$ cat config.mk
export PLATFORM = ihp-sg13g2
export DESIGN_NAME = dsp_chain_result_drain
export DESIGN_NICKNAME = d
export VERILOG_FILES = /design/src/rtl/dsp_chain_pkg.sv /design/src/rtl/dsp_result_fifo.sv /design/src/rtl/dsp_chain_result_drain.sv
export SDC_FILE = /design/constraint.sdc
export NUM_CORES = 1
export LEC_CHECK = 0
export ABC_CLOCK_PERIOD_IN_PS = 1700
export BUFFER_PORTS_ARGS = -buffer_cell sg13g2_buf_2
export CAP_MARGIN = 40
export CORE_ASPECT_RATIO = 0.75
export CORE_MARGIN = 22
export CORE_UTILIZATION = 45
export CTS_BUF_LIST = sg13g2_buf_8
export CTS_CLUSTER_DIAMETER = 80
export DETAILED_ROUTE_END_ITERATION = 8
export GPL_ROUTABILITY_DRIVEN = 0
export HOLD_SLACK_MARGIN = 0.02
export PLACE_DENSITY = 0.64
export SETUP_SLACK_MARGIN = 0.3
export SYNTH_ARGS = -nofsm -noshare
export SYNTH_HDL_FRONTEND = slang
export SYNTH_SLANG_ARGS = --single-unit
$ cat constraint.sdc
create_clock -name clk -period 1.7 [get_ports clk]
set_clock_uncertainty 0.1 [all_clocks]
set_input_delay 0.255 -clock clk [delete_from_list [all_inputs] [get_ports clk]]
set_output_delay 0.255 -clock clk [all_outputs]
set_load 0.01 [all_outputs]
$ cat src/rtl/dsp_chain_pkg.sv
// Shared constants and types for the fp16 sum-of-products chain and its result drain.
package dsp_chain_pkg;

    localparam int DSP_RESULT_W              = 32;
    localparam int FP16_SOP2_CHAIN4_LATENCY  = 4;

    typedef logic [DSP_RESULT_W-1:0] dsp_result_t;

    // Width needed to hold an occupancy value in the range 0..depth.
    function automatic int occ_w(input int depth);
        return $clog2(depth + 1);
    endfunction

endpackage

$ cat src/rtl/dsp_result_fifo.sv
// Result buffer for the chain drain: synchronous FIFO with first-word fall-through head.
module dsp_result_fifo
    import dsp_chain_pkg::*;
#(
    parameter int DATA_W = DSP_RESULT_W,
    parameter int DEPTH  = 8
) (
    input  logic              clk,
    input  logic              reset,
    input  logic              push,
    input  logic [DATA_W-1:0] push_data,
    input  logic              pop,
    output logic [DATA_W-1:0] head_data,
    output logic              full,
    output logic              empty
);

    localparam int PTR_W = (DEPTH > 1) ? $clog2(DEPTH) : 1;
    localparam int CNT_W = occ_w(DEPTH);

    logic [DATA_W-1:0] mem_q [DEPTH];
    logic [PTR_W-1:0]  wr_ptr_q, wr_ptr_d;
    logic [PTR_W-1:0]  rd_ptr_q, rd_ptr_d;
    logic [CNT_W-1:0]  count_q, count_d;
    logic              push_ok;
    logic              pop_ok;

    function automatic logic [PTR_W-1:0] next_ptr(input logic [PTR_W-1:0] p);
        return (p == PTR_W'(DEPTH - 1)) ? '0 : p + PTR_W'(1);
    endfunction

    assign empty   = (count_q == '0);
    assign full    = (count_q == CNT_W'(DEPTH));
    assign push_ok = push && !full;
    assign pop_ok  = pop && !empty;

    always_comb begin
        wr_ptr_d = wr_ptr_q;
        rd_ptr_d = rd_ptr_q;
        count_d  = count_q;
        if (push_ok) begin
            wr_ptr_d = next_ptr(wr_ptr_q);
        end
        if (pop_ok) begin
            rd_ptr_d = next_ptr(rd_ptr_q);
        end
        case ({push_ok, pop_ok})
            2'b10:   count_d = count_q + CNT_W'(1);
            2'b01:   count_d = count_q - CNT_W'(1);
            default: count_d = count_q;
        endcase
    end

    always_ff @(posedge clk or negedge reset) begin
        if (!reset) begin
            wr_ptr_q <= '0;
            rd_ptr_q <= '0;
            count_q  <= '0;
        end else begin
            wr_ptr_q <= wr_ptr_d;
            rd_ptr_q <= rd_ptr_d;
            count_q  <= count_d;
        end
    end

    // Storage needs no reset: the head is masked to zero whenever the FIFO is empty.
    always_ff @(posedge clk) begin
        if (push_ok) begin
            mem_q[wr_ptr_q] <= push_data;
        end
    end

    assign head_data = empty ? '0 : mem_q[rd_ptr_q];

endmodule

$ cat src/rtl/dsp_chain_result_drain.sv
// Drain for the last DSP chain stage: tracks issues through the fixed latency, captures
// results into a FIFO and throttles issue with credits so no result is ever lost.
module dsp_chain_result_drain
    import dsp_chain_pkg::*;
#(
    parameter int DATA_W              = DSP_RESULT_W,
    parameter int LATENCY             = FP16_SOP2_CHAIN4_LATENCY,
    parameter int DEPTH               = 8,
    parameter bit CREDIT_CHECK_BYPASS = 1'b0,
    localparam int CNT_W              = occ_w(DEPTH)
) (
    input  logic              clk,
    input  logic              reset,
    input  logic              issue_valid,
    output logic              issue_ready,
    input  logic [DATA_W-1:0] chain_result,
    output logic              out_valid,
    input  logic              out_ready,
    output logic [DATA_W-1:0] out_data,
    output logic [CNT_W-1:0]  inflight,
    output logic              overflow_err
);

    logic [LATENCY-1:0] dly_q, dly_d;
    logic [CNT_W-1:0]   credits_q, credits_d;
    logic               issue_ready_q, issue_ready_d;
    logic               overflow_q, overflow_d;

    logic               accept;
    logic               capture;
    logic               pop;
    logic               credit_take;
    logic               credit_give;
    logic               fifo_full;
    logic               fifo_empty;

    // The bypass exists only so the full-FIFO drop path can be exercised deliberately.
    assign accept      = issue_valid && (issue_ready_q || CREDIT_CHECK_BYPASS);
    assign capture     = dly_q[LATENCY-1];
    assign pop         = out_valid && out_ready;
    assign credit_take = accept && (credits_q != '0);
    assign credit_give = pop && (credits_q != CNT_W'(DEPTH));

    always_comb begin
        dly_d = (dly_q << 1) | LATENCY'(accept);

        credits_d = credits_q;
        case ({credit_take, credit_give})
            2'b10:   credits_d = credits_q - CNT_W'(1);
            2'b01:   credits_d = credits_q + CNT_W'(1);
            default: credits_d = credits_q;
        endcase

        issue_ready_d = (credits_d != '0);
        overflow_d    = overflow_q || (capture && fifo_full);
    end

    always_ff @(posedge clk or negedge reset) begin
        if (!reset) begin
            dly_q         <= '0;
            credits_q     <= CNT_W'(DEPTH);
            issue_ready_q <= 1'b0;
            overflow_q    <= 1'b0;
        end else begin
            dly_q         <= dly_d;
            credits_q     <= credits_d;
            issue_ready_q <= issue_ready_d;
            overflow_q    <= overflow_d;
        end
    end

    dsp_result_fifo #(
        .DATA_W (DATA_W),
        .DEPTH  (DEPTH)
    ) u_fifo (
        .clk       (clk),
        .reset     (reset),
        .push      (capture),
        .push_data (chain_result),
        .pop       (pop),
        .head_data (out_data),
        .full      (fifo_full),
        .empty     (fifo_empty)
    );

    assign out_valid    = !fifo_empty;
    assign issue_ready  = issue_ready_q;
    assign overflow_err = overflow_q;
    assign inflight     = CNT_W'(DEPTH) - credits_q;

endmodule

# Word level (Yosys, flattened, before mapping)
# Memory sizes are Yosys's and may differ from the RTL's.
# Index checks and enable logic that the tools add are counted.
# word_totals
ram_bits,256
reg_bits,20
input_bits,36
out_inout_bits,39
memories,1
wordCells,45
# classes
n_bitwise,1
n_addsub,7
n_mux,7
eq_ne,8
n_reduce_logical,14
# mem_list
name,depth,word_bits,read_ports,rd_ports_with_merged_regs,wr,line,rtl
u_fifo.mem_q,8,32,1,0,1,dsp_result_fifo.sv:21,logic [DATA_W-1:0] mem_q [DEPTH];
# op_table
operator,n
32-bit 2-to-1 mux,1
4-bit one-hot mux with 2 select lines,2
4-bit by 1-bit adder with 4-bit output (second input constant),2
4-bit nonzero test,2
4-bit by 1-bit subtractor with 4-bit output (second input constant),2
1-bit logical AND,7
3-bit by 1-bit adder with 3-bit output (second input constant),2
3-bit == test (second input constant),2
3-bit 2-to-1 mux,2
2-bit by 1-bit == test with 1-bit output (second input constant),2
2-bit == test (second input constant),2
4-bit == test (second input constant),1
4-bit logical NOT,1
4-bit != test (second input constant),1
4-bit by 1-bit bitwise OR with 4-bit output,1
4-bit subtractor (first input constant),1
1-bit logical NOT,2
1-bit 2-to-1 mux,2
2-bit nonzero test,1
1-bit logical OR,1

# Depth between registers and ports, before layout
# logic_depth
word_depth,7
depth_mapped,9
depth_no_buf,6

# Cells and area by module
# Synthesis repeated with hierarchy kept, for this count alone.
# unflattened
cells_unflattened,858
area_unflattened_um2,23255.7
# by_module_without_submodules
mod,cells_each,instances,area_each_um2,seq_area_each_um2
dsp_result_fifo,796,1,22247.0,13031.0
dsp_chain_result_drain,62,1,1008.7,489.9

# Worst setup path before layout
# Ideal clock, no wire load.
# synth_path
kind,flip-flop to output port
start,reg u_fifo.rd_ptr_q[0]
end,out out_data[22]
arrival_time_ns,1.022
path_buffers,3
setup_slack_ns,0.323
stages_incl_launch_ff,7
t_required_ns,1.345
path_cell_list,dfrbpq_1 > buf_1 > buf_4 > buf_2 > mux4_1 > nand2_1 > a21oi_1
# synth_via
elab_chain_len,2
# synth_rtl
item,line,rtl
from (decl),dsp_result_fifo.sv:23,"logic [PTR_W-1:0] rd_ptr_q, rd_ptr_d;"
from (signal assigned),dsp_result_fifo.sv:61,rd_ptr_q <= rd_ptr_d;
memory read 8 x 32 bit,n/a,
32-bit 2-to-1 mux,dsp_result_fifo.sv:73,assign head_data = empty ? '0 : mem_q[rd_ptr_q];
to (decl),dsp_chain_result_drain.sv:19,"output logic [DATA_W-1:0] out_data,"
# No other way between the ends.

# Worst setup path after layout
# layout_path
start,reg u_fifo.rd_ptr_q[0]
end,out out_data[28]
# The elaborated chain is that of the path after synthesis.

==> results.md <==
- The run finished with clean final reports.
- The post-route Metal2 wirelength is a little over 20000 µm.
- The number of global-route vias before repair is 8468.
- The post-synthesis cell count is about 890.
- The capturing element type of the critical path is an output pin.
- The required time of the critical path is 1.34 ns.
- The initial utilization of the core area, before any placement, comes to 0.458.
- Of the available clock period, the critical path in the final layout requires 0.924.
- The share of total power dissipated in the clock network is 0.133.
- The sequential group share of total power is 0.507.
- The first TritonRoute pass finished after 4 iterations.
- The type of the most critical hold path is in -> async.
- In this run the worst path has a maximum fanout of 6.
- The routed design uses approximately 85 µm of Metal4 wire.
- The number of hold buffers added after CTS was 0.
- The final layout contains 1369 nets.
- The final number of max-transition violations is 0.
- The sum of negative setup slack is 0 ns.
- The number of vias per cell after detailed routing is 5.65.
- The number of max-fanout violations in the final report was 0.
- The layout-stage area growth over the synthesis result is 23.0%.
- The fmax is 637 MHz.
- In the post-route analysis, the smallest setup slack over all paths is 0.129 ns.
- The vertical extent of the die is 244 µm.
- The count of boundary I/O pins is 75.
- The overall via count from detail_route is 7560.
- The maximum number of pins on one net before global-route repair is 9.
- Timing analysis after detailed placement gives a worst setup slack of 0.165 ns.
- During placement, the flow inserted port buffers numbering 74.
- The transition time of the tightest slew-check pin is 0.218 ns.
- By startpoint and endpoint, the worst setup path is classified as reg -> out.
- The sequential element share of the synthesized area is 0.565.
- In this run the critical register-to-register path is captured at u_fifo.mem_q[4][20]$_DFFE_PP_.
- The share of synthesized area in the top cell type comes to 0.565.
- The total wire length after detailed routing is 40500 µm.
- Yosys attributes the largest share of cell area to sg13g2_dfrbpq_1 56%, sg13g2_mux2_1 12%, sg13g2_mux4_1 10%, sg13g2_mux2_2 8.1%, sg13g2_buf_4 2.0%.
- The startpoint type of the worst setup path is a flip-flop.
- The data arrival time of the critical path is 1.22 ns.
- The highest layer touched by signal routing is Metal4.
- The share of final-layout standard cells stronger than drive strength 1 is 0.288.
- Synthesis inferred 276 register bits.
- The launch point of the worst reg-to-reg path is u_fifo.count_q[0]$_DFFE_PN0P_.
- The flow inserted 0 tap cells.
- The floorplan die area is 75700 µm².
- The commonest cells after synthesis are 276 x sg13g2_dfrbpq_1, 163 x sg13g2_mux2_1, 97 x sg13g2_mux2_2, 64 x sg13g2_mux4_1, 42 x sg13g2_nand2_1.
- For the finished layout, the period the worst path requires is 1.57 ns.
- Setup violations remaining at the end of the flow were counted as 0.
- Row generation in the floorplan step produced 52 rows.
- In this run the standard cell core region covers 52300 µm².
- TritonCTS built the clock tree.
- After the first detailed-routing iteration, the DRC count stood at 298.
- The worst setup path startpoint is u_fifo.rd_ptr_q[0]$_DFFE_PN0P_.
- The cell taking the most area after synthesis is sg13g2_dfrbpq_1.
- The clock tree synthesis step divided the H-tree into 3 levels.
- The root cell of the clock tree is sg13g2_buf_8.
- For this design the total switching power over the nets is about 6.5 mW.
- The total overflow left after global routing is 0.
- The detailed placer's ending HPWL is roughly 29000 µm.
- For this run, the number of Yosys warnings is 1.
- The critical path ends at out_data[28].
- In this run the register-to-register setup slack is 0.24 ns.
- The number of hold violations in the final report was 0.
- The number of sinks driven by the clock tree is 276.
- The post-detailed-route wirelength per cell is between 30 and 40 µm.
- The first global-routing pass estimated 60600 µm of wire.
- The static leakage power is between 1500 and 2000 nW.
- The count of unresolved DRC violations after routing is 0.
- In the detailed route, the total length drawn on Metal3 is roughly 20000 µm.
- The number of cells on the worst reg-to-reg path is 9.
- The share of total power dissipated in combinational logic is 0.360.
- The count of different cell masters after synthesis is 35.
- The mean area per synthesized cell is 26.8 µm².
- The clock transition at the registers of the reported paths is 0.03 ns.
- The clock passes through at most 3 buffers.
- The commonest register cell after synthesis is sg13g2_dfrbpq_1.
- The clock latency of the later-clocked register in the worst-skew pair is 0.29 ns.
- The internal power of the cells totals 21.9 mW.
- The multi-input logic area is 9220 µm².
- In this run the power density over the cells is 964 nW/µm².
- The number of filler cells placed in the layout is about 2.6k.
- Yosys instantiated no cell more often than sg13g2_dfrbpq_1.
- The remaining antenna violation count is 0.
- The antenna cell count is 0.
- In this run the tightest slew margin relative to its limit is 0.913.
- The global-route usage over all layers is 0.0686.
- The horizontal die dimension is slightly above 300 µm.
- In this run, CTS created clock tree buffers numbering 44.
- The cell area after synthesis is 23900 µm².
- The fraction of power spent switching nets is 0.229.
- Across the VDD grid, the largest voltage drop is 12200 µV.
- Setup repair after global routing could not meet its margin everywhere.
- The number of antenna violations at the first check in global routing is 0.
- The area used by sequential logic in the layout is 13500 µm².
- Max-cap violations in this run came to 0.
## routing by layer
metal / global-route usage / up-vias
Metal5: 0 / -
Metal4: 0 / 0
Metal3: 0.124 / 22
Metal2: 0.153 / 3411
Metal1: - / 4127
## logic make-up (layout without fill, tap and decap cells)
logic type / Yosys count / in the layout / synth area share
flip-flops: 276 / 276 / 0.565
multiplexers: 324 / 324 / 0.306
buffers and inverters: 112 / 300 / 0.0574
AO/OA/AOI/OAI: 52 / 52 / 0.0208
XOR/XNOR: 9 / 9 / 0.00546
other: 1 / 256 / 0.000303
AND/OR/NAND/NOR: 120 / 120 / 0.0451
## state kept, by name, indices dropped and copies added (netlist names)
signal / cells
credits_q: 4
dly_q: 4
issue_ready: 1
overflow_err: 1
u_fifo.count_q: 4
u_fifo.mem_q: 256
u_fifo.rd_ptr_q: 3
u_fifo.wr_ptr_q: 3
## cell type report
class                           count  share of cell area
Clock buffer                       49              0.0392
Clock inverter                      1            0.000370
Inverter                           11             0.00253
Multi-Input combinational cell    505               0.313
Sequential cell                   276               0.460
Tie cell                          256              0.0631
Timing Repair Buffer              239               0.122
## stage by stage
step           hold WS [ns]  instances  cell area (µm²)  utilization  power (mW)
6_report             0.0667       1337            29500        0.564        28.4
5_1_grt              0.0315       1337            29500        0.564        29.7
4_1_cts              0.0415       1298            28200        0.540        27.8
3_5_place_dp         0.0842       1225            26200        0.501        23.1
3_3_place_gp         0.0861       1225            26200        0.501        23.0
2_1_floorplan        0.0836       1149            25800            -        20.7
## worst min path at each step
stage | slack, ns | cells after the start | to
global route | 0.03 | 1 | dly_q[2]$_DFF_PN0_
CTS | 0.04 | 1 | dly_q[2]$_DFF_PN0_
global placement | 0.09 | 0 | dly_q[1]$_DFF_PN0_
floorplan | 0.08 | 0 | dly_q[1]$_DFF_PN0_
detailed placement | 0.08 | 0 | dly_q[1]$_DFF_PN0_
finish | 0.07 | 1 | dly_q[2]$_DFF_PN0_
## power by group through the flow
| stage | Clock [mW] | Combinational (mW) | Sequential, mW |
|---|---|---|---|
| final | 3.78 | 10.2 | 14.4 |
| after global routing | 4.08 | 11.0 | 14.6 |
| after CTS | 3.85 | 9.55 | 14.4 |
| after detailed placement | 0 | 8.65 | 14.5 |
| after global placement | 0 | 8.59 | 14.4 |
| after floorplan | 0 | 6.75 | 13.9 |
## placed cells by master, fill, tap and decap left out, types with 2 or more instances in the layout
cell type	n
sg13g2_nand4_1	4
sg13g2_buf_1	60
sg13g2_a21oi_2	26
sg13g2_mux4_1	64
sg13g2_nand2b_1	37
sg13g2_nor4_2	3
sg13g2_mux2_1	163
sg13g2_inv_1	7
sg13g2_nor3_1	5
sg13g2_buf_4	7
sg13g2_or2_1	3
sg13g2_o21ai_1	6
sg13g2_a22oi_1	2
sg13g2_inv_4	3
sg13g2_buf_8	100
sg13g2_nor3_2	2
sg13g2_and2_1	2
sg13g2_buf_2	100
sg13g2_mux2_2	97
sg13g2_tiehi	256
sg13g2_nor2_1	3
sg13g2_nand2_2	10
sg13g2_xnor2_1	8
sg13g2_dfrbpq_2	9
sg13g2_buf_16	21
sg13g2_a21oi_1	14
sg13g2_nand3_1	9
sg13g2_dfrbpq_1	267
sg13g2_nor2b_1	2
sg13g2_nand2_1	32
sg13g2_inv_2	2
sg13g2_a221oi_1	2
sg13g2_and2_2	2
## critical path: stages (launching register included)
cell and delay, ns:
sg13g2_dfrbpq_2 0.22, sg13g2_buf_8 0.11, sg13g2_buf_2 0.11, sg13g2_mux4_1 0.25, sg13g2_nand2b_1 0.06, sg13g2_a21oi_2 0.08, sg13g2_buf_2 0.10
## what timing repair did
action                     4_1_cts  5_1_grt
resized for setup              109      110
setup endpoints to repair      199      212
pin swaps                       12       15
setup buffers                   23       39
Power figures use the tool's default switching activity.
